[config.mk]
export PLATFORM = ihp-sg13g2
export DESIGN_NAME = stack_spill
export DESIGN_NICKNAME = d
export VERILOG_FILES = /design/src/rtl/chad_stack_pkg.sv /design/src/rtl/spill_ram.sv /design/src/rtl/stack_spill.sv
export SDC_FILE = /design/constraint.sdc
export NUM_CORES = 1
export LEC_CHECK = 0
export CAP_MARGIN = 20
export CORE_MARGIN = 18
export CORE_UTILIZATION = 54
export DETAILED_ROUTE_END_ITERATION = 12
export DONT_BUFFER_PORTS = 1
export GPL_ROUTABILITY_DRIVEN = 0
export PLACE_DENSITY_LB_ADDON = 0.05
export SLEW_MARGIN = 20
export SYNTH_ARGS = -nofsm -noshare
export SYNTH_HDL_FRONTEND = slang
export SYNTH_HIERARCHICAL = 1
export SYNTH_SLANG_ARGS = --single-unit
[constraint.sdc]
create_clock -name clk -period 3.7 [get_ports clk]
set_input_delay 0.185 -clock clk [delete_from_list [all_inputs] [get_ports clk]]
set_output_delay 0.185 -clock clk [all_outputs]
set_load 0.05 [all_outputs]
[src/rtl/chad_stack_pkg.sv]
// Shared constants for the shift-register stack and its spill extension:
// the EMPTY fill pattern, the delta push/pop codes, and the depth-width helper.
package chad_stack_pkg;

  // Pattern shifted in when nothing is stored below; truncate to the cell width.
  localparam logic [31:0] EMPTY = 32'h55AA55AA;

  // Delta encoding: 01 = push, 11 = pop, x0 = no move.
  localparam logic [1:0] DELTA_PUSH = 2'b01;
  localparam logic [1:0] DELTA_POP  = 2'b11;

  // Width of the total-depth counter (on-chip tail + top + spill store).
  function automatic int depth_w(input int depth, input int ext_depth);
    return $clog2(depth + 1 + ext_depth + 1);
  endfunction

endpackage

[src/rtl/spill_ram.sv]
// Spill store body: ENTRIES cells, synchronous write, asynchronous read.
// Holds every spilled cell except the newest, which lives in fill_reg.
module spill_ram #(
  parameter int WIDTH   = 18,
  parameter int ENTRIES = 63,
  parameter int AW      = 6
) (
  input  logic             clk,
  input  logic             we,
  input  logic [AW-1:0]    wr_addr,
  input  logic [WIDTH-1:0] wr_data,
  input  logic [AW-1:0]    rd_addr,
  output logic [WIDTH-1:0] rd_data
);

  logic [WIDTH-1:0] mem [ENTRIES];

  // Write port: no reset, contents are logically discarded by the owner's counters.
  always_ff @(posedge clk) begin
    if (we) mem[wr_addr] <= wr_data;
  end

  // Read port is combinational so a pop can refill fill_reg in one cycle.
  assign rd_data = mem[rd_addr];

endmodule

[src/rtl/stack_spill.sv]
// Spill/fill extension for the shift-register stack. Cells pushed off the
// bottom of a full on-chip stack are saved here and returned on pops.
// Optional macro STACK_SPILL_HWM_EN adds output hwm: maximum depth reached
// since reset or the last clr.
module stack_spill
  import chad_stack_pkg::*;
#(
  parameter int WIDTH     = 18,
  parameter int DEPTH     = 16,
  parameter int EXT_DEPTH = 64
) (
  input  logic                                   clk,
  input  logic                                   rst_n,
  input  logic                                   hold,
  input  logic [1:0]                             delta,
  input  logic [WIDTH-1:0]                       spill_in,
  output logic [WIDTH-1:0]                       fill_out,
  output logic [depth_w(DEPTH, EXT_DEPTH)-1:0]   depth,
  output logic                                   ovf,
  output logic                                   unf,
`ifdef STACK_SPILL_HWM_EN
  output logic [depth_w(DEPTH, EXT_DEPTH)-1:0]   hwm,
`endif
  input  logic                                   clr
);

  localparam int DW = depth_w(DEPTH, EXT_DEPTH);
  localparam int EW = $clog2(EXT_DEPTH + 1);
  localparam int AW = $clog2(EXT_DEPTH);
  localparam logic [DW-1:0]    OC_FULL  = DW'(DEPTH + 1);
  localparam logic [EW-1:0]    EXT_FULL = EW'(EXT_DEPTH);
  localparam logic [WIDTH-1:0] EMPTY_W  = WIDTH'(EMPTY);

  logic [DW-1:0]    depth_q, depth_nxt, oc;
  logic [EW-1:0]    ext_count, ext_nxt;
  logic [WIDTH-1:0] fill_reg, fill_nxt, rd_data;
  logic             ovf_q, unf_q, ovf_ev, unf_ev, wr_en;
  logic             push, pop, clr_eff;
  logic [AW-1:0]    wr_addr, rd_addr;

  // hold masks every command, including clr.
  assign push    = !hold && (delta == DELTA_PUSH);
  assign pop     = !hold && (delta == DELTA_POP);
  assign clr_eff = !hold && clr;

  assign oc      = depth_q - DW'(ext_count);
  assign wr_addr = AW'(ext_count - EW'(1));
  assign rd_addr = AW'(ext_count - EW'(2));

  spill_ram #(
    .WIDTH   (WIDTH),
    .ENTRIES (EXT_DEPTH - 1),
    .AW      (AW)
  ) u_ram (
    .clk     (clk),
    .we      (wr_en),
    .wr_addr (wr_addr),
    .wr_data (fill_reg),
    .rd_addr (rd_addr),
    .rd_data (rd_data)
  );

  // Next-state: spill only once the on-chip stack is full, fill before draining on-chip cells.
  always_comb begin
    depth_nxt = depth_q;
    ext_nxt   = ext_count;
    fill_nxt  = fill_reg;
    wr_en     = 1'b0;
    ovf_ev    = 1'b0;
    unf_ev    = 1'b0;
    if (push) begin
      if (oc < OC_FULL) begin
        depth_nxt = depth_q + DW'(1);
      end else if (ext_count < EXT_FULL) begin
        wr_en     = (ext_count != '0);
        fill_nxt  = spill_in;
        ext_nxt   = ext_count + EW'(1);
        depth_nxt = depth_q + DW'(1);
      end else begin
        ovf_ev = 1'b1;
      end
    end else if (pop) begin
      if (ext_count != '0) begin
        fill_nxt  = (ext_count == EW'(1)) ? EMPTY_W : rd_data;
        ext_nxt   = ext_count - EW'(1);
        depth_nxt = depth_q - DW'(1);
      end else if (depth_q != '0) begin
        depth_nxt = depth_q - DW'(1);
      end else begin
        unf_ev = 1'b1;
      end
    end
  end

  // State register; a same-cycle overflow/underflow event wins over clr.
  always_ff @(posedge clk or negedge rst_n) begin
    if (!rst_n) begin
      depth_q   <= '0;
      ext_count <= '0;
      fill_reg  <= EMPTY_W;
      ovf_q     <= 1'b0;
      unf_q     <= 1'b0;
    end else begin
      depth_q   <= depth_nxt;
      ext_count <= ext_nxt;
      fill_reg  <= fill_nxt;
      ovf_q     <= ovf_ev | (ovf_q & ~clr_eff);
      unf_q     <= unf_ev | (unf_q & ~clr_eff);
    end
  end

`ifdef STACK_SPILL_HWM_EN
  logic [DW-1:0] hwm_q;

  // High-water mark restarts from the current depth on clr.
  always_ff @(posedge clk or negedge rst_n) begin
    if (!rst_n)                 hwm_q <= '0;
    else if (clr_eff)           hwm_q <= depth_nxt;
    else if (depth_nxt > hwm_q) hwm_q <= depth_nxt;
  end

  assign hwm = hwm_q;
`endif

  assign fill_out = (ext_count != '0) ? fill_reg : EMPTY_W;
  assign depth    = depth_q;
  assign ovf      = ovf_q;
  assign unf      = unf_q;

endmodule

[ihp-sg13g2_excerpts/config.mk]
# Some lines of ihp-sg13g2/config.mk
# A value set with ?= is a default, which the design's own settings replace.
export DONT_USE_CELLS += \
sg13g2_lgcp_1 \
sg13g2_sighold \
sg13g2_slgcp_1 \
sg13g2_dfrbp_2
export IO_PLACER_V ?= Metal2
export IO_PLACER_H ?= Metal3
export CORE_MARGIN ?= 17.5
export PLACE_DENSITY ?= 0.65
export MIN_ROUTING_LAYER    ?= Metal2
export MAX_ROUTING_LAYER    ?= Metal5
[ihp-sg13g2_excerpts/tech.lef]
# Some lines of ihp-sg13g2/lef/sg13g2_tech.lef
LAYER Metal2
  TYPE ROUTING ;
  DIRECTION VERTICAL ;
  PITCH 0.48 ;
  WIDTH 0.20 ;
END Metal2
LAYER Metal3
  TYPE ROUTING ;
  DIRECTION HORIZONTAL ;
  PITCH 0.42 ;
  WIDTH 0.20 ;
END Metal3
LAYER Metal4
  TYPE ROUTING ;
  DIRECTION VERTICAL ;
  PITCH 0.48 ;
  WIDTH 0.20 ;
END Metal4
LAYER Metal5
  TYPE ROUTING ;
  DIRECTION HORIZONTAL ;
  PITCH 0.42 ;
  WIDTH 0.20 ;
END Metal5
# Some lines of ihp-sg13g2/lef/sg13g2_stdcell.lef
SITE CoreSite
  CLASS CORE ;
  SIZE 0.48 BY 3.78 ;
END CoreSite
[ihp-sg13g2_excerpts/setRC.tcl]
# Some lines of ihp-sg13g2/setRC.tcl
# Resistance in kohm and capacitance in pF, per um of wire. Final timing uses extracted values instead.
set_layer_rc -layer Metal2 -resistance 2.53519E-03 -capacitance 1.69121E-04
set_layer_rc -layer Metal3 -resistance 1.54329E-03 -capacitance 1.82832E-04
set_layer_rc -layer Metal4 -resistance 6.31424E-04 -capacitance 1.66454E-04
set_layer_rc -layer Metal5 -resistance 6.84051E-04 -capacitance 8.57431E-05
set_wire_rc -signal -resistance 2.07259E-03 -capacitance 1.73072E-04
set_wire_rc -clock -resistance 2.48603E-03 -capacitance 1.44812E-04
[ihp-sg13g2_excerpts/cells.lib]
/* Excerpt of the cell library that the flow read, with its values unchanged. Cells: for some kinds
   of gate, the type with the most total area after synthesis of the first run. Some cells of the
   worst setup path after layout of the first run are included. Delay tables are given for some arcs
   of that path. Where several tables fit an arc's edges, the slowest sets its delay; tables that
   set no delay on this path are left out. Further tables are examples, with their first few index
   points only. Other cells, attributes and tables are omitted. */
/* ihp-sg13g2/lib/sg13g2_stdcell_typ_1p20V_25C.lib */
library (sg13g2_stdcell_typ_1p20V_25C) {
  delay_model : table_lookup;
  capacitive_load_unit (1,pf);
  leakage_power_unit : "1pW";
  time_unit : "1ns";
  voltage_unit : "1V";
  nom_temperature : 25;
  nom_voltage : 1.2;
  operating_conditions (sg13g2_stdcell_typ_1p20V_25C) {
    process : 1;
    temperature : 25;
    voltage : 1.2;
  }
  lu_table_template (TIMING_DELAY_7x7ds1) {
    variable_1 : input_net_transition;
    variable_2 : total_output_net_capacitance;
  }
  power_lut_template (passive_POWER_7x1ds1) {
    variable_1 : input_transition_time;
  }
  cell (sg13g2_buf_1) {
    area : 7.2576;
    pin (X) {
      direction : "output";
      function : "A";
      timing () {
        related_pin : "A";
        timing_sense : positive_unate;
        timing_type : combinational;
        cell_fall (TIMING_DELAY_7x7ds1) {
          index_1 ("0.0186, 0.0966, 0.174, 0.3294, 0.6408, 1.263, 2.5074");
          index_2 ("0.001, 0.0234, 0.039, 0.0648, 0.108, 0.18, 0.3");
          values ( \
            "0.0526983, 0.107891, 0.142774, 0.200168, 0.296146, 0.455843, 0.722237", \
            "0.0854813, 0.142136, 0.177085, 0.234525, 0.330515, 0.491617, 0.756459", \
            "0.105421, 0.163464, 0.198522, 0.256115, 0.352066, 0.511884, 0.778005", \
            "0.132725, 0.194589, 0.229552, 0.287209, 0.383192, 0.54323, 0.809102", \
            "0.16867, 0.237272, 0.27227, 0.32979, 0.425438, 0.585066, 0.851331", \
            "0.212305, 0.292907, 0.329177, 0.387075, 0.482603, 0.641712, 0.908017", \
            "0.262584, 0.362418, 0.402889, 0.463657, 0.559591, 0.719389, 0.985341" \
          );
        }
      }
    }
    pin (A) {
      direction : "input";
      capacitance : 0.00226339;
    }
  }
  cell (sg13g2_buf_8) {
    area : 23.5872;
    cell_leakage_power : 692.69;
    pin (X) {
      direction : "output";
      function : "A";
    }
    pin (A) {
      direction : "input";
      capacitance : 0.00856578;
    }
  }
  cell (sg13g2_dfrbpq_1) {
    area : 48.9888;
    cell_leakage_power : 510.516;
    pin (Q) {
      direction : "output";
      function : "IQ";
    }
    pin (CLK) {
      direction : "input";
      capacitance : 0.00276968;
      internal_power () {
        rise_power (passive_POWER_7x1ds1) {
          index_1 ("0.0186, 0.0966, 0.174");
          values ( \
            "0.0110468, 0.0106605, 0.0106869" \
          );
        }
      }
    }
    pin (D) {
      direction : "input";
      capacitance : 0.00141962;
    }
    pin (RESET_B) {
      direction : "input";
      capacitance : 0.00508666;
    }
    ff (IQ,IQN) {
      clear : "RESET_B'";
      clocked_on : "CLK";
      next_state : "D";
    }
  }
  cell (sg13g2_mux2_1) {
    area : 18.144;
    cell_leakage_power : 246.339;
    pin (X) {
      direction : "output";
      function : "(!S*A0)+(S*A1)";
      timing () {
        related_pin : "S";
        timing_sense : negative_unate;
        timing_type : combinational;
        when : "(A0 * !A1)";
        cell_fall (TIMING_DELAY_7x7ds1) {
          index_1 ("0.0186, 0.0966, 0.174, 0.3294, 0.6408, 1.263, 2.5074");
          index_2 ("0.001, 0.0234, 0.039, 0.0648, 0.108, 0.18, 0.3");
          values ( \
            "0.138607, 0.204684, 0.240811, 0.299048, 0.395457, 0.555442, 0.821987", \
            "0.171992, 0.237997, 0.274246, 0.332492, 0.428918, 0.58914, 0.855724", \
            "0.193266, 0.259153, 0.295551, 0.353757, 0.450214, 0.610351, 0.876965", \
            "0.223782, 0.289763, 0.326061, 0.384371, 0.480781, 0.640974, 0.90745", \
            "0.268417, 0.334422, 0.370815, 0.429111, 0.525507, 0.685743, 0.952196", \
            "0.330238, 0.396961, 0.433315, 0.491585, 0.588106, 0.748273, 1.01484", \
            "0.412935, 0.481315, 0.517845, 0.576458, 0.672935, 0.833431, 1.0999" \
          );
        }
      }
    }
    pin (A0) {
      direction : "input";
      capacitance : 0.00278055;
    }
    pin (A1) {
      direction : "input";
      capacitance : 0.00288461;
    }
    pin (S) {
      direction : "input";
      capacitance : 0.00505031;
    }
  }
  cell (sg13g2_nor2b_1) {
    area : 9.072;
    pin (Y) {
      direction : "output";
      function : "!(A+!B_N)";
      timing () {
        related_pin : "A";
        timing_sense : negative_unate;
        timing_type : combinational;
        cell_rise (TIMING_DELAY_7x7ds1) {
          index_1 ("0.0186, 0.0966, 0.174, 0.3294, 0.6408, 1.263, 2.5074");
          index_2 ("0.001, 0.0234, 0.039, 0.0648, 0.108, 0.18, 0.3");
          values ( \
            "0.035322, 0.168088, 0.258256, 0.406608, 0.655046, 1.06863, 1.75833", \
            "0.0582541, 0.20336, 0.293643, 0.442558, 0.691437, 1.1055, 1.79641", \
            "0.0706163, 0.236802, 0.328509, 0.477004, 0.725775, 1.13966, 1.83025", \
            "0.0874777, 0.29499, 0.396034, 0.549591, 0.798989, 1.21307, 1.90281", \
            "0.110197, 0.382883, 0.507566, 0.682776, 0.945476, 1.363, 2.05223", \
            "0.139934, 0.503086, 0.664438, 0.88547, 1.19399, 1.64713, 2.34657", \
            "0.178388, 0.659803, 0.878622, 1.17002, 1.56731, 2.11396, 2.89765" \
          );
        }
      }
    }
    pin (A) {
      direction : "input";
      capacitance : 0.00292348;
    }
    pin (B_N) {
      direction : "input";
      capacitance : 0.00226593;
    }
  }
}
# ---- Yosys cells after proc, flatten, opt, wreduce, memory -nomap -nowiden
# Memories as Yosys holds them, arrays and structs flattened.
# Index checks and enable logic that the tools add are counted.
dict set report word_totals {
  register_bits 34
  ramBits 1134
  out_inout_bits 27
  word_cells 66
  memories 1
}
dict set report classes {
  n_addsub 6
  order_cmp 2
  eq_ne 6
  n_mux 30
  bitwise_logic 5
  reduce_logical 11
}
# name depth width rd rd_clocked_by_memory_dff write_ports line
set mem_list {}
lappend mem_list {u_ram.mem 63 18 1 0 1 spill_ram.sv:16} ;# logic [WIDTH-1:0] mem [ENTRIES];
# op n
set ops {}
lappend ops {{$mux 18} 7}
lappend ops {{$mux 7} 11}
lappend ops {{$add 7x1->7 const B} 2}
lappend ops {{$reduce_bool 7->1} 2}
lappend ops {{$sub 7x1->7 const B} 2}
lappend ops {{$mux 1} 12}
lappend ops {{$eq 7x1->1 const B} 1}
lappend ops {{$lt 7x5->1 const B} 1}
lappend ops {{$lt 7x7->1 const B} 1}
lappend ops {{$sub 7x7->7} 1}
lappend ops {{$sub 6x2->6 const B} 1}
lappend ops {{$reduce_and 4->1} 1}
lappend ops {{$reduce_bool 2->1} 2}
lappend ops {{$logic_and 1x1->1} 3}
lappend ops {{$ne 3x1->1 const B} 1}
lappend ops {{$reduce_and 3->1} 1}
lappend ops {{$reduce_bool 3->1} 1}
lappend ops {{$and 1x1->1} 2}
lappend ops {{$eq 2x1->1 const B} 1}
lappend ops {{$eq 2x2->1 const B} 1}
lappend ops {{$ne 2x1->1 const B} 1}
lappend ops {{$ne 2x2->1 const B} 1}
lappend ops {{$or 1x1->1} 2}
lappend ops {{$logic_not 1->1} 1}
lappend ops {{$not 1->1} 1}

# ---- Longest topological paths before layout
# Gate-level depths: netlist of the first run.
dict set report logic_depth {
  depth_word 6
  mapped_depth 16
}

# ---- Modules after synthesis
# The synthesis of the first run kept the hierarchy.
# module instances cells_each area_per_inst_um2 seq_area_each_um2
set modules_own_cells {}
lappend modules_own_cells {spill_ram 1 3484 98583.3 55553.3}
lappend modules_own_cells {stack_spill 1 303 4495.6 1665.6}

# ---- Least setup slack after synthesis of the first run
# No wires, ideal clock.
dict set report synth_path {
  path_kind {register to register}
  start {register depth_q[3], in the netlist depth[3]}
  end {memory u_ram.mem[6][11]}
  setup_time_ns 0.122
  arrival_ns 2.152
  setup_slack_ns 1.426
  path_stages_with_launch 17
  synth_period_minus_slack_ns 2.274
  path_cell_list {dfrbpq_1 -> buf_2 -> nand2b_1 -> o21ai_1 -> o21ai_1 -> xnor2_1 -> a21oi_2 -> nor4_1 -> buf_8 -> nor2b_2 -> buf_8 -> nand3_1 -> buf_4 -> nor2_2 -> buf_8 -> buf_16 -> mux2_1}
}
dict set report synth_between {
  elab_chain_len 6
}
# element line
set synth_rtl {}
lappend synth_rtl {{from (decl)} stack_spill.sv:34} ;# logic [DW-1:0] depth_q, depth_nxt, oc;
lappend synth_rtl {{from (signal assigned)} stack_spill.sv:104} ;# depth_q <= depth_nxt;
lappend synth_rtl {{$sub 7x7->7} stack_spill.sv:46} ;# assign oc = depth_q - DW'(ext_count);
lappend synth_rtl {{$lt 7x5->1} stack_spill.sv:72} ;# if (oc < OC_FULL) begin
lappend synth_rtl {{$mux 1} stack_spill.sv:72}
lappend synth_rtl {{$mux 1} stack_spill.sv:71} ;# if (push) begin
lappend synth_rtl {{net wr_en} stack_spill.sv:37} ;# logic ovf_q, unf_q, ovf_ev, unf_ev, wr_en;
lappend synth_rtl {{$mux 1} spill_ram.sv:20} ;# if (we) mem[wr_addr] <= wr_data;
lappend synth_rtl {{$mux 1 (implied by the code)} spill_ram.sv:20}
lappend synth_rtl {{to (decl)} spill_ram.sv:16}
# The timed path passes the listed nets, and every way through them passes these cells.

# ---- Worst setup path after layout of the first run
dict set report layout_path {
  start {register ext_count[2]}
  end {memory u_ram.mem[26][14]}
}
dict set report layout_between {
  elab_cells_between_ends 10
  classes_between {add/sub: 2; order compare: 2; mux: 5; reduce/logical: 1}
}
# element line
set layout_rtl {}
lappend layout_rtl {{from (decl)} stack_spill.sv:35} ;# logic [EW-1:0] ext_count, ext_nxt;
lappend layout_rtl {{from (signal assigned)} stack_spill.sv:105} ;# ext_count <= ext_nxt;
lappend layout_rtl {{$sub 7x1->7} --}
lappend layout_rtl {{net wr_addr[5]} stack_spill.sv:39} ;# logic [AW-1:0] wr_addr, rd_addr;
# The timed path passes the listed nets, and every way through them passes these cells.

# ---- Use of the excerpt's cells after synthesis of the first run
# cell_type n total_area_um2
set synth_cells_by_type {}
lappend synth_cells_by_type {dfrbpq_1 1168 57218.9}
lappend synth_cells_by_type {mux2_1 1201 21790.9}
lappend synth_cells_by_type {buf_8 182 4292.9}
lappend synth_cells_by_type {buf_1 140 1016.1}
lappend synth_cells_by_type {nor2b_1 36 326.6}
lappend synth_cells_by_type {{other types (35)} 1060 18433.5}
lappend synth_cells_by_type {{all cells} 3787 103078.9}

# ---- Cell delays on the worst setup path of the routed design of the first run
# Loads are pin plus wire capacitance. Wire resistance can move a delay away from a plain table lookup.
dict set report layout_launch {
  path_kind {register to register}
  launch_clk_at_ns 0.4225
}
# cell_type pins edges input_wire_delay_ns input_transition_ns output_load_pF arc_delay_ns out_arrival_ns
set layout_path_arcs {}
lappend layout_path_arcs {dfrbpq_1 {CLK to Q} {rise to fall} 0.0000 0.0239 0.0290 0.2237 0.6462}
lappend layout_path_arcs {buf_1 {A to X} {fall to fall} 0.0003 0.0946 0.0285 0.1524 0.7988}
lappend layout_path_arcs {nor4_2 {B to Y} {fall to rise} 0.0003 0.0944 0.0317 0.3157 1.1149}
lappend layout_path_arcs {and2_1 {B to X} {rise to rise} 0.0008 0.3180 0.0281 0.2371 1.3528}
lappend layout_path_arcs {xor2_1 {B to X} {rise to fall} 0.0000 0.1234 0.0442 0.2746 1.6274}
lappend layout_path_arcs {buf_1 {A to X} {fall to fall} 0.0029 0.2668 0.0125 0.1526 1.7829}
lappend layout_path_arcs {nor2b_1 {A to Y} {fall to rise} 0.0001 0.0532 0.0250 0.1925 1.9754}
lappend layout_path_arcs {nand2_1 {B to Y} {rise to fall} 0.0010 0.2180 0.0614 0.3738 2.3502}
lappend layout_path_arcs {nor2_1 {B to Y} {fall to rise} 0.0022 0.4506 0.0786 0.6813 3.0338}
lappend layout_path_arcs {buf_2 {A to X} {rise to rise} 0.0016 0.6777 0.0662 0.3185 3.3538}
lappend layout_path_arcs {mux2_1 {S to X} {rise to fall} 0.0014 0.1470 0.0040 0.1945 3.5497}
dict set report layout_capture {
  arrival_ns 3.5498
  required_time_ns 3.9969
  setup_slack_ns 0.4472
}

==> results of run 1 <==
synthesized netlist by cell type (all sizes together), types with 41 or more instances:
cell    count
a22oi      70
dfrbpq   1168
mux4      269
buf       412
nand3      52
a21oi      61
nand2      97
nand2b     64
o21ai      80
mux2     1201
nor2b      41
nor2       96
cells in the final DEF, fill, tap and decap left out, drive strengths merged, types with 3 or more instances in the layout:
cell,count
mux4,269
nor2b,41
tiehi,1134
nor3,15
nand2,97
nor2,96
nand2b,64
buf,756
nand3,52
a221oi,27
or2,3
o21ai,80
a21oi,61
xor2,9
or3,3
and2,35
xnor2,12
nor4,8
dfrbpq,1168
nand4,12
a21o,3
nand3b,5
dlygate4sd3,26
a22oi,70
inv,39
mux2,1201
cell type report:
cell class	count	area [um^2]
Clock buffer	209	9480
Timing Repair Buffer	573	4600
Sequential cell	1168	57200
Tie cell	1134	8230
Fill cell	8587	71200
Multi-Input combinational cell	2167	38700
Inverter	39	223
per-stage QoR:
step | std cells | hold WS (ns) | utilization, %
floorplan | 4920 | 0.280 | -
global placement | 5049 | 0.295 | 57.2
detailed placement | 5049 | 0.308 | 57.2
CTS | 5284 | 0.0124 | 62.4
global route | 5290 | 0.0440 | 62.4
finish | 5290 | 0.138 | 62.4
timing repair:
item | 4_1_cts | 5_1_grt
endpoints found under the hold margin | 61 | 0
hold buffers | 26 | 0
setup endpoints to repair | 0 | 0
logic make-up after synthesis:
kind of cell / after synthesis / share of synthesized area, %
mux: 1470 / 31.1
xor+xnor: 21 / 0.296
simple gates: 435 / 3.75
flops: 1168 / 55.5
compound gates: 241 / 2.41
other cells: 1 / 0.00704
buf+inv: 451 / 6.95
where the power goes:
part           switching, uW  total, uW  internal (uW)
Sequential               512      19100          18500
Clock                   4030      12200           8210
Combinational           4990      10500           5540
path summary, 6_finish.rpt:
check | from | to | slack, ns | cells past startpoint
worst max-delay path | ext_count[2] | u_ram/mem[26][14] | 0.45 | 10
min in group asynchronous | rst_n | unf | 0.53 | 2
max in group asynchronous | rst_n | ext_count[0] | 2.54 | 4
worst min register to register | u_ram/mem[62][12] | u_ram/mem[62][12] | 0.31 | 2
worst max register to register | ext_count[2] | u_ram/mem[26][14] | 0.45 | 10
worst min-delay path | hold | ext_count[3] | 0.14 | 3
critical path, cell delays in order, from the launching register on:
cell,delay (ns)
sg13g2_dfrbpq_1,0.22
sg13g2_buf_1,0.15
sg13g2_nor4_2,0.32
sg13g2_and2_1,0.24
sg13g2_xor2_1,0.27
sg13g2_buf_1,0.15
sg13g2_nor2b_1,0.19
sg13g2_nand2_1,0.37
sg13g2_nor2_1,0.68
sg13g2_buf_2,0.32
sg13g2_mux2_1,0.19
metal layers:
layer	wire length, um	vias up	share of wire, %
Metal5	667	-	0.31
Metal2	108000	15700	49
Metal3	103000	582	47
Metal1	-	16900	-
Metal4	6150	29	2.8
==> Implementation_results.wiki, run 1 <==
{| class="wikitable"
! Metric !! Value
|-
| Violated checks || max-fanout violations
|-
| Final sum of negative setup slack || 0 ns
|-
| Area of the placeable core || between 0.15 and 0.2 mm^2
|-
| Die ar. || ~0.22 mm^2
|-
| Wire per inst || slightly above 40 um
|-
| Post-placement worst setup slack || ~0.5 ns
|-
| Initial antenna violation count || 2
|-
| I/O pin count || between 50 and 60
|-
| Tightest Pin Transition || between 1 and 1.5 ns
|-
| Post-CTS Resized || 0
|-
| Floorplan die height || roughly 470 um
|-
| Dominant cells by area after synthesis || sg13g2_dfrbpq_1, sg13g2_mux2_1, sg13g2_mux4_1, sg13g2_buf_8, sg13g2_buf_1
|-
| GR Util All Layers || around an eighth
|-
| Starting density of the core || 54.3%
|-
| Metal4 track demand over resource in global routing || less than 1%
|-
| DRC violation total after the first TritonRoute iteration || ~1,600
|-
| Post-detailed-placement half-perimeter wirelength || about 160,000 um
|-
| Port-buffer cells || 0
|-
| Endpoint kind of the worst setup timing path || flop
|-
| Clock Path Buffers || 4
|-
| Critical path launch point type || flop
|-
| Final ANT Viol Nets || 0
|-
| Global-route wire length before repair || 308,000 um
|-
| Number of slew-limit violations in the final report || 0
|-
| Metal3 usage || about a fifth
|-
| Grt Metal2 use || 28.3%
|-
| Share of post-route cells with drive strength above 1 || under 10%
|-
| Worst VDD drop || ~0.0051 V
|-
| CTS root buffer || sg13g2_buf_16
|-
| Top cell type's share of synthesized area || about 56%
|-
| TritonCTS clock tree || done
|-
| Clock latency of the later-clocked register in the worst-skew pair || 0.43 ns
|-
| Number of tap cells inserted || 0
|-
| Number of vias per cell || between 6 and 7
|-
| Max-fanout violation count || 1
|-
| Predominant post-synthesis flop cell || sg13g2_dfrbpq_1
|-
| Area added between synthesis and finish || 14.9%
|-
| First drt pass iteration count || 5
|-
| Buffers inserted during post-CTS setup optimization || 0
|-
| Remaining routing DRC violations || 0
|-
| PnR worst setup slack || between 0.4 and 0.5 ns
|-
| Worst-case headroom to the max-slew limit || between 50 and 60%
|-
| Total Routed Length || around 220,000 um
|-
| Max Fanout on Critical Path || 8
|-
| Worst setup path class || flop to flop
|-
| Number of levels in the clock H-tree || 5
|-
| Minimum clock period || 3.25 ns
|-
| Yosys reg bits || 1,168
|-
| Seq/Total Area, Yosys || 55.5%
|-
| Number of library cell types mapped by synthesis || 40
|-
| # rows || 115
|-
| Placement-stage cell area || 0.108 mm^2
|-
| Timing-limited maximum frequency || between 300 and 400 MHz
|-
| Routing layer with the top usage in global route || Metal2
|-
| Final hold violation count || 0
|-
| Outcome || finished, violations left
|-
| Max Clock Skew || ~0.018 ns
|-
| Tcrit/Tclk final || just under 90%
|-
| Flip-flop count of the largest register, all copies and words added || 1,134
|-
| Number of antenna diodes || 0
|-
| Cell Area, Synth || between 0.1 and 0.15 mm^2
|-
| Number of buffers inserted during clock tree synthesis || roughly 200
|-
| Leakage || ~5.3 uW
|-
| Post-route cell area || 0.118 mm^2
|-
| RSZ-0062 raised after global routing || false
|-
| Critical path required time || ~4.0 ns
|-
| Routed vias || between 30,000 and 40,000
|-
| Yosys warnings || 4
|-
| Total power || between 40,000 and 50,000 uW
|-
| Mapped Cells || roughly 3,800
|-
| Largest net degree at the start of global routing || 35
|-
| Setup violation total in the final timing report || 0
|-
| Final global-route overflow total || 0
|-
| Clock transition at path regs || roughly 0.020 ns
|-
| Biggest area consumer among synthesized cells || sg13g2_dfrbpq_1
|-
| Via count of the first global-routing pass || 35,900
|-
| Overall die width || between 400 and 500 um
|-
| Power per cell area || between 300 and 400 mW/mm^2
|-
| Nets@finish || approximately 5,300
|-
| Hold/Removal Path Class || primary input to flop
|-
| Per-instance average area after synthesis || 27.2 um^2
|-
| CTS sink cnt || 1,168
|-
| Worst EP arrival || around 3.6 ns
|-
| Maximum capacitance violations || 0
|}
No activity file was read; power rests on OpenSTA's default activity.
==> inputs of run 2 (changes only) <==
--- a/config.mk
+++ b/config.mk
@@ -7,7 +7,7 @@
 export LEC_CHECK = 0
 export CAP_MARGIN = 20
 export CORE_MARGIN = 18
-export CORE_UTILIZATION = 54
+export CORE_UTILIZATION = 55
 export DETAILED_ROUTE_END_ITERATION = 12
 export DONT_BUFFER_PORTS = 1
 export GPL_ROUTABILITY_DRIVEN = 0
==> Implementation_results.wiki, run 2 (synthesized netlist as in run 1, its figures left out) <==
{| class="wikitable"
! Metric !! Value
|-
| Final global-route overflow total || 0 (unchanged)
|-
| Number of slew-limit violations in the final report || 0 (unchanged)
|-
| Starting density of the core || 55.3% (was 54.3%)
|-
| Worst setup path class || flop to flop (unchanged)
|-
| Metal4 routed wirelength || 7290 um (was 6150 um)
|-
| Total Routed Length || 215,000 um (was 217,000 um)
|-
| Global-route wire length before repair || 306,000 um (was 308,000 um)
|-
| Area added between synthesis and finish || 14.8% (was 14.9%)
|-
| Port-buffer cells || 0 (unchanged)
|-
| Outcome || finished, violations left (unchanged)
|-
| Worst-case headroom to the max-slew limit || 62.5% (was 55.9%)
|-
| Power per cell area || 353 mW/mm^2 (about the same)
|-
| Number of levels in the clock H-tree || 5 (unchanged)
|-
| Violated checks || max-fanout violations (unchanged)
|-
| Number of buffers inserted during clock tree synthesis || 195 (unchanged)
|-
| Worst VDD drop || 0.00884 V (was 0.00507 V)
|-
| Post-detailed-placement half-perimeter wirelength || 161,000 um (was 163,000 um)
|-
| Final hold violation count || 0 (unchanged)
|-
| Die ar. || 0.220 mm^2 (was 0.224 mm^2)
|-
| I/O pin count || 51 (unchanged)
|-
| Hold/Removal Path Class || primary input to flop (unchanged)
|-
| Minimum clock period || 3.45 ns (was 3.25 ns)
|-
| Tightest Pin Transition || 0.940 ns (was 1.11 ns)
|-
| Final core utilization || 63.5% (was 62.4%)
|-
| Endpoint kind of the worst setup timing path || flop (unchanged)
|-
| Area of the placeable core || 0.186 mm^2 (was 0.190 mm^2)
|-
| Overall die width || 469 um (was 473 um)
|-
| Max Fanout on Critical Path || 8 (unchanged)
|-
| Leakage || 5.07 uW (was 5.29 uW)
|-
| Clock latency of the later-clocked register in the worst-skew pair || 0.43 ns (about the same)
|-
| Via count of the first global-routing pass || 35,900 (about the same)
|-
| RSZ-0062 raised after global routing || false (unchanged)
|-
| First drt pass iteration count || 5 (unchanged)
|-
| Flip-flop count of the largest register, all copies and words added || 1,134 (unchanged)
|-
| Tcrit/Tclk final || 93.3% (was 87.9%)
|-
| Detailed-routed wire length on Metal3 || 101,000 um (was 103,000 um)
|-
| TritonCTS clock tree || done (unchanged)
|-
| Buffers inserted during post-CTS setup optimization || 0 (unchanged)
|-
| Series of cell instances along the critical path || buf_1, buf_1, nor3_1, and2_1, xor2_1, inv_2, mux2_1, o21ai_1, and2_1, nor4_1, nand2b_1, nand2b_1, o21ai_1, mux2_1 (was buf_1, nor4_2, and2_1, xor2_1, buf_1, nor2b_1, nand2_1, nor2_1, buf_2, mux2_1)
|-
| Nets@finish || 5,291 (was 5,302)
|-
| Critical path launch point type || flop (unchanged)
|-
| Remaining routing DRC violations || 0 (unchanged)
|-
| Total power || 41,800 uW (about the same)
|-
| GR Util All Layers || 12.4% (about the same)
|-
| Share of post-route cells with drive strength above 1 || 6.31% (was 6.28%)
|-
| Combined flip-flop and latch cell area || 0.0572 mm^2 (unchanged)
|-
| Placement-stage cell area || 0.108 mm^2 (about the same)
|-
| WL Metal2 || 106,000 um (was 108,000 um)
|-
| Clock Path Buffers || 4 (unchanged)
|-
| Post-route cell area || 0.118 mm^2 (about the same)
|-
| Maximum capacitance violations || 0 (unchanged)
|-
| Largest net degree at the start of global routing || 35 (unchanged)
|-
| Highest-count cells in the layout ignoring fill and taps || sg13g2_mux2_1, sg13g2_dfrbpq_1, sg13g2_tiehi (unchanged)
|-
| Crit path largest cell delay || 0.62 ns (was 0.68 ns)
|-
| Clock transition at path regs || 0.03 ns (was 0.02 ns)
|-
| # rows || 114 (was 115)
|-
| Worst EP arrival || 3.76 ns (was 3.55 ns)
|-
| Critical path required time || 4.01 ns (was 4.00 ns)
|-
| Final sum of negative setup slack || 0 ns (unchanged)
|-
| Post-CTS Resized || 0 (unchanged)
|-
| Max Clock Skew || 0.0132 ns (was 0.0180 ns)
|-
| Number of vias per cell || 6.26 (was 6.27)
|-
| DRC violation total after the first TritonRoute iteration || 1,756 (was 1,642)
|-
| Final ANT Viol Nets || 0 (unchanged)
|-
| Number of tap cells inserted || 0 (unchanged)
|-
| Most common library cell in the layout ignoring fill and taps || sg13g2_mux2_1 (unchanged)
|-
| Setup violation total in the final timing report || 0 (unchanged)
|-
| Max-fanout violation count || 1 (unchanged)
|-
| Routed vias || 33,100 (was 33,200)
|-
| Multi-input gate area in the final layout || 0.0387 mm^2 (unchanged)
|-
| CP max-delay cell || sg13g2_xor2_1 (was sg13g2_nor2_1)
|-
| Initial antenna violation count || 8 (was 2)
|-
| Worst hold slack after final layout || 0.101 ns (was 0.138 ns)
|-
| Floorplan die height || 469 um (was 473 um)
|-
| CTS root buffer || sg13g2_buf_16 (unchanged)
|-
| Wire per inst || 40.6 um (was 41.1 um)
|-
| Fill count || 8,368 (was 8,587)
|-
| Timing-limited maximum frequency || 290 MHz (was 307 MHz)
|-
| Number of antenna diodes || 0 (unchanged)
|-
| CTS sink cnt || 1,168 (unchanged)
|}
-- run 2: changes by cell type in the layout (fill, tap and decap cells not counted), sizes merged --
cell,before,now
buf,756,745
-- run 2: power by group --
part           internal [uW]  switching [uW]
logic                   5520            4940
clock network           8210            4010
registers              18500             526
-- run 2: stage by stage --
stage	setup WS (ns)	instances
floorplan	1.43	4920
detailed placement	0.251	5038
CTS	0.253	5273
finish	0.249	5279
global placement	0.333	5038
global route	0.0604	5279
-- run 2: layout make-up --
class                           instances  area share (%)
Clock buffer                          209            8.01
Inverter                               39           0.189
Multi-Input combinational cell       2167            32.7
Sequential cell                      1168            48.3
Tie cell                             1134            6.95
Timing Repair Buffer                  562            3.83
-- run 2: final timing paths --
check / slack, ns / startpoint / cells past startpoint / end
max: 0.25 / ext_count[1] / 14 / fill_reg[1]
min: 0.10 / delta[1] / 3 / ext_count[3]
max reg2reg: 0.25 / ext_count[1] / 14 / fill_reg[1]
min reg2reg: 0.31 / u_ram/mem[0][16] / 1 / u_ram/mem[0][16]
max in group asynchronous: 2.47 / rst_n / 4 / unf
min in group asynchronous: 0.55 / rst_n / 2 / fill_reg[3]
-- run 2: repair_timing --
action                     CTS  global route
hold endpoints to repair    59             0
setup endpoints to repair    0             0
hold buffers                26             0
-- run 2: layer usage --
layer   vias up  part of all wire [%]  track usage, %
Metal1    16800                     -               -
Metal2    15500                    49            28.3
Metal3      645                    47            21.3
Metal4       20                   3.4           0.562
Metal5        -                  0.20          0.0672
-- run 2: critical path: cells and delay by family (launching register included) --
kind / cells / cell delay (ns)
buffers and inverters: 3 / 0.84
AOI/OAI and AO/OA: 2 / 0.16
xor gates and xnor gates: 1 / 0.62
DFF: 1 / 0.20
muxes: 2 / 0.32
and+or+nand+nor: 6 / 1.19
==> inputs of run 3 (changes only) <==
--- a/config.mk
+++ b/config.mk
@@ -6,8 +6,8 @@
 export NUM_CORES = 1
 export LEC_CHECK = 0
 export CAP_MARGIN = 20
-export CORE_MARGIN = 18
-export CORE_UTILIZATION = 55
+export CORE_MARGIN = 20
+export CORE_UTILIZATION = 25
 export DETAILED_ROUTE_END_ITERATION = 12
 export DONT_BUFFER_PORTS = 1
 export GPL_ROUTABILITY_DRIVEN = 0
==> constraint.sdc (replaced) <==
create_clock -name clk -period 4.1 [get_ports clk]
set_input_delay 0.205 -clock clk [delete_from_list [all_inputs] [get_ports clk]]
set_output_delay 0.205 -clock clk [all_outputs]
set_load 0.05 [all_outputs]
==> Implementation_results.wiki, run 3 (synthesized netlist as in run 1, its figures left out) <==
{| class="wikitable"
! Metric !! Value
|-
| Max Fanout on Critical Path || 8 (unchanged)
|-
| Wire per inst || 52.3 um (was 40.6 um)
|-
| CTS sink cnt || 1,168 (unchanged)
|-
| Overall die width || 682 um (was 469 um)
|-
| Worst EP arrival || 3.82 ns (was 3.76 ns)
|-
| Max Clock Skew || 0.0177 ns (was 0.0132 ns)
|-
| Total Routed Length || 277,000 um (was 215,000 um)
|-
| Clock latency of the later-clocked register in the worst-skew pair || 0.45 ns (was 0.43 ns)
|-
| Number of tap cells inserted || 0 (unchanged)
|-
| Routed vias || 32,600 (was 33,100)
|-
| Global-route wire length before repair || 373,000 um (was 306,000 um)
|-
| Port-buffer cells || 0 (unchanged)
|-
| GR Util All Layers || 7.58% (was 12.4%)
|-
| Max-fanout violation count || 3 (was 1)
|-
| Power per cell area || 325 mW/mm^2 (was 353 mW/mm^2)
|-
| Starting density of the core || 25.1% (was 55.3%)
|-
| Nets@finish || 5,307 (was 5,291)
|-
| Via count of the first global-routing pass || 36,700 (was 35,900)
|-
| Tightest Pin Transition || 1.17 ns (was 0.940 ns)
|-
| TritonCTS clock tree || done (unchanged)
|-
| Post-route cell area || 0.119 mm^2 (was 0.118 mm^2)
|-
| Minimum clock period || 3.50 ns (was 3.45 ns)
|-
| Final sum of negative setup slack || 0 ns (unchanged)
|-
| Share of post-route cells with drive strength above 1 || 6.59% (was 6.31%)
|-
| Floorplan die height || 682 um (was 469 um)
|-
| Multi-input gate area in the final layout || 0.0387 mm^2 (unchanged)
|-
| Highest-count cells in the layout ignoring fill and taps || sg13g2_mux2_1, sg13g2_dfrbpq_1, sg13g2_tiehi (unchanged)
|-
| CTS root buffer || sg13g2_buf_16 (unchanged)
|-
| Worst VDD drop || 0.00374 V (was 0.00884 V)
|-
| First drt pass iteration count || 4 (was 5)
|-
| Most common library cell in the layout ignoring fill and taps || sg13g2_mux2_1 (unchanged)
|-
| Reg2reg end || u_ram/mem[23][12] (was fill_reg[1])
|-
| Launch instance of the worst register-to-register path || ext_count[1] (unchanged)
|-
| Flip-flop count of the largest register, all copies and words added || 1,134 (unchanged)
|-
| Final ANT Viol Nets || 0 (unchanged)
|-
| Combined flip-flop and latch cell area || 0.0572 mm^2 (unchanged)
|-
| Clock transition at path regs || 0.03 ns (about the same)
|-
| # rows || 169 (was 114)
|-
| Critical path required time || 4.42 ns (was 4.01 ns)
|-
| Worst reg-to-reg setup slack || 0.60 ns (was 0.25 ns)
|-
| Remaining routing DRC violations || 0 (unchanged)
|-
| Critical path endpoint || u_ram/mem[23][12] (was fill_reg[1])
|-
| RSZ-0062 raised after global routing || false (unchanged)
|-
| DRC violation total after the first TritonRoute iteration || 1,324 (was 1,756)
|-
| Number of levels in the clock H-tree || 5 (unchanged)
|-
| Final hold violation count || 0 (unchanged)
|-
| Final global-route overflow total || 0 (unchanged)
|-
| Endpoint kind of the worst setup timing path || flop (unchanged)
|-
| Worst-case headroom to the max-slew limit || 53.5% (was 62.5%)
|-
| Area added between synthesis and finish || 15.2% (was 14.8%)
|-
| Number of vias per cell || 6.16 (was 6.26)
|-
| Outcome || finished, violations left (unchanged)
|-
| Fill count || 26,400 (was 8,368)
|-
| Placement-stage cell area || 0.109 mm^2 (was 0.108 mm^2)
|-
| Setup violation total in the final timing report || 0 (unchanged)
|-
| Largest net degree at the start of global routing || 35 (unchanged)
|-
| Timing-limited maximum frequency || 285 MHz (was 290 MHz)
|-
| Maximum capacitance violations || 0 (unchanged)
|-
| Violated checks || max-fanout violations (unchanged)
|-
| Number of buffers inserted during clock tree synthesis || 195 (unchanged)
|-
| Initial antenna violation count || 19 (was 8)
|-
| Hold/Removal Path Class || primary input to flop (unchanged)
|-
| Number of slew-limit violations in the final report || 0 (unchanged)
|-
| Die ar. || 0.465 mm^2 (was 0.220 mm^2)
|-
| I/O pin count || 51 (unchanged)
|-
| Critical path launch point type || flop (unchanged)
|-
| Area of the placeable core || 0.410 mm^2 (was 0.186 mm^2)
|-
| Post-CTS Resized || 0 (unchanged)
|-
| Post-detailed-placement half-perimeter wirelength || 208,000 um (was 161,000 um)
|-
| Number of cell instances on the worst register-to-register path || 14 (unchanged)
|-
| Worst setup path class || flop to flop (unchanged)
|-
| Clock Path Buffers || 4 (unchanged)
|-
| Leakage || 18.9 uW (was 5.07 uW)
|-
| Beginning of the critical path || ext_count[1] (unchanged)
|-
| Tcrit/Tclk final || 85.5% (was 93.3%)
|}
run 3: cell types whose count changed in the layout (fill, tap and decap cells not counted), sizes merged:
cell / previous run / this run
buf: 745 / 761
antennanp: 0 / 3
run 3: stage by stage:
| stage | power (uW) | utilization (%) | std cells | hold slack, ns | setup slack [ns] |
|---|---|---|---|---|---|
| after floorplan | 25000 | - | 4920 | 0.280 | 1.83 |
| after global placement | 27700 | 26.5 | 5051 | 0.293 | 0.0817 |
| after detailed placement | 27600 | 26.5 | 5051 | 0.297 | 0.151 |
| after global routing | 40200 | 29.0 | 5295 | 0.0439 | 0.136 |
| final | 38600 | 29.0 | 5298 | 0.181 | 0.597 |
| after CTS | 39100 | 28.9 | 5286 | 0.00404 | 0.115 |
run 3: worst max-delay path, cell delays in order, from the launching register on:
cell and delay [ns]:
sg13g2_dfrbpq_1 0.18, sg13g2_buf_1 0.16, sg13g2_buf_1 0.17, sg13g2_nand2b_1 0.11
sg13g2_o21ai_1 0.08, sg13g2_o21ai_1 0.15, sg13g2_xnor2_1 0.14, sg13g2_a21oi_2 0.18
sg13g2_nor4_1 0.34, sg13g2_buf_1 0.23, sg13g2_nand4_1 0.28, sg13g2_buf_1 0.33
sg13g2_nor2_1 0.40, sg13g2_buf_1 0.36, sg13g2_mux2_1 0.23
run 3: worst min-delay path by stage:
stage                                  from                end  slack [ns]  cells after the start
after floorplan           u_ram/mem[62][10]  u_ram/mem[62][10]        0.28                      2
after global placement    u_ram/mem[62][10]  u_ram/mem[62][10]        0.29                      2
after detailed placement  u_ram/mem[62][10]  u_ram/mem[62][10]        0.30                      2
after CTS                          delta[1]       ext_count[4]       0.004                      4
after global routing               delta[1]       ext_count[4]        0.04                      4
final                              delta[1]           depth[5]        0.18                      5
run 3: metal layers:
| layer | routed length (um) | vias to the layer above | global-route usage (%) |
|---|---|---|---|
| Metal4 | 2510 | 8 | 0.0946 |
| Metal2 | 137000 | 15400 | 16.7 |
| Metal3 | 138000 | 267 | 13.7 |
| Metal5 | 64 | - | 0 |
| Metal1 | - | 16900 | - |
run 3: report_power, final:
group | internal (uW) | total, uW | switching (uW)
combinational | 5040 | 9950 | 4920
sequential | 16700 | 17200 | 521
clock | 7420 | 11400 | 3930
run 3: final cells by class:
type	instances	share of cell area (%)
Clock buffer	209	7.99
Timing Repair Buffer	578	4.08
Inverter	39	0.188
Antenna cell	3	0.0138
Tie cell	1134	6.93
Sequential cell	1168	48.2
Multi-Input combinational cell	2167	32.6
run 3: what timing repair did:
item,CTS,global route
endpoints found under the setup margin,0,1
hold buffers,26,0
hold endpoints to repair,61,0
setup buffers,0,3
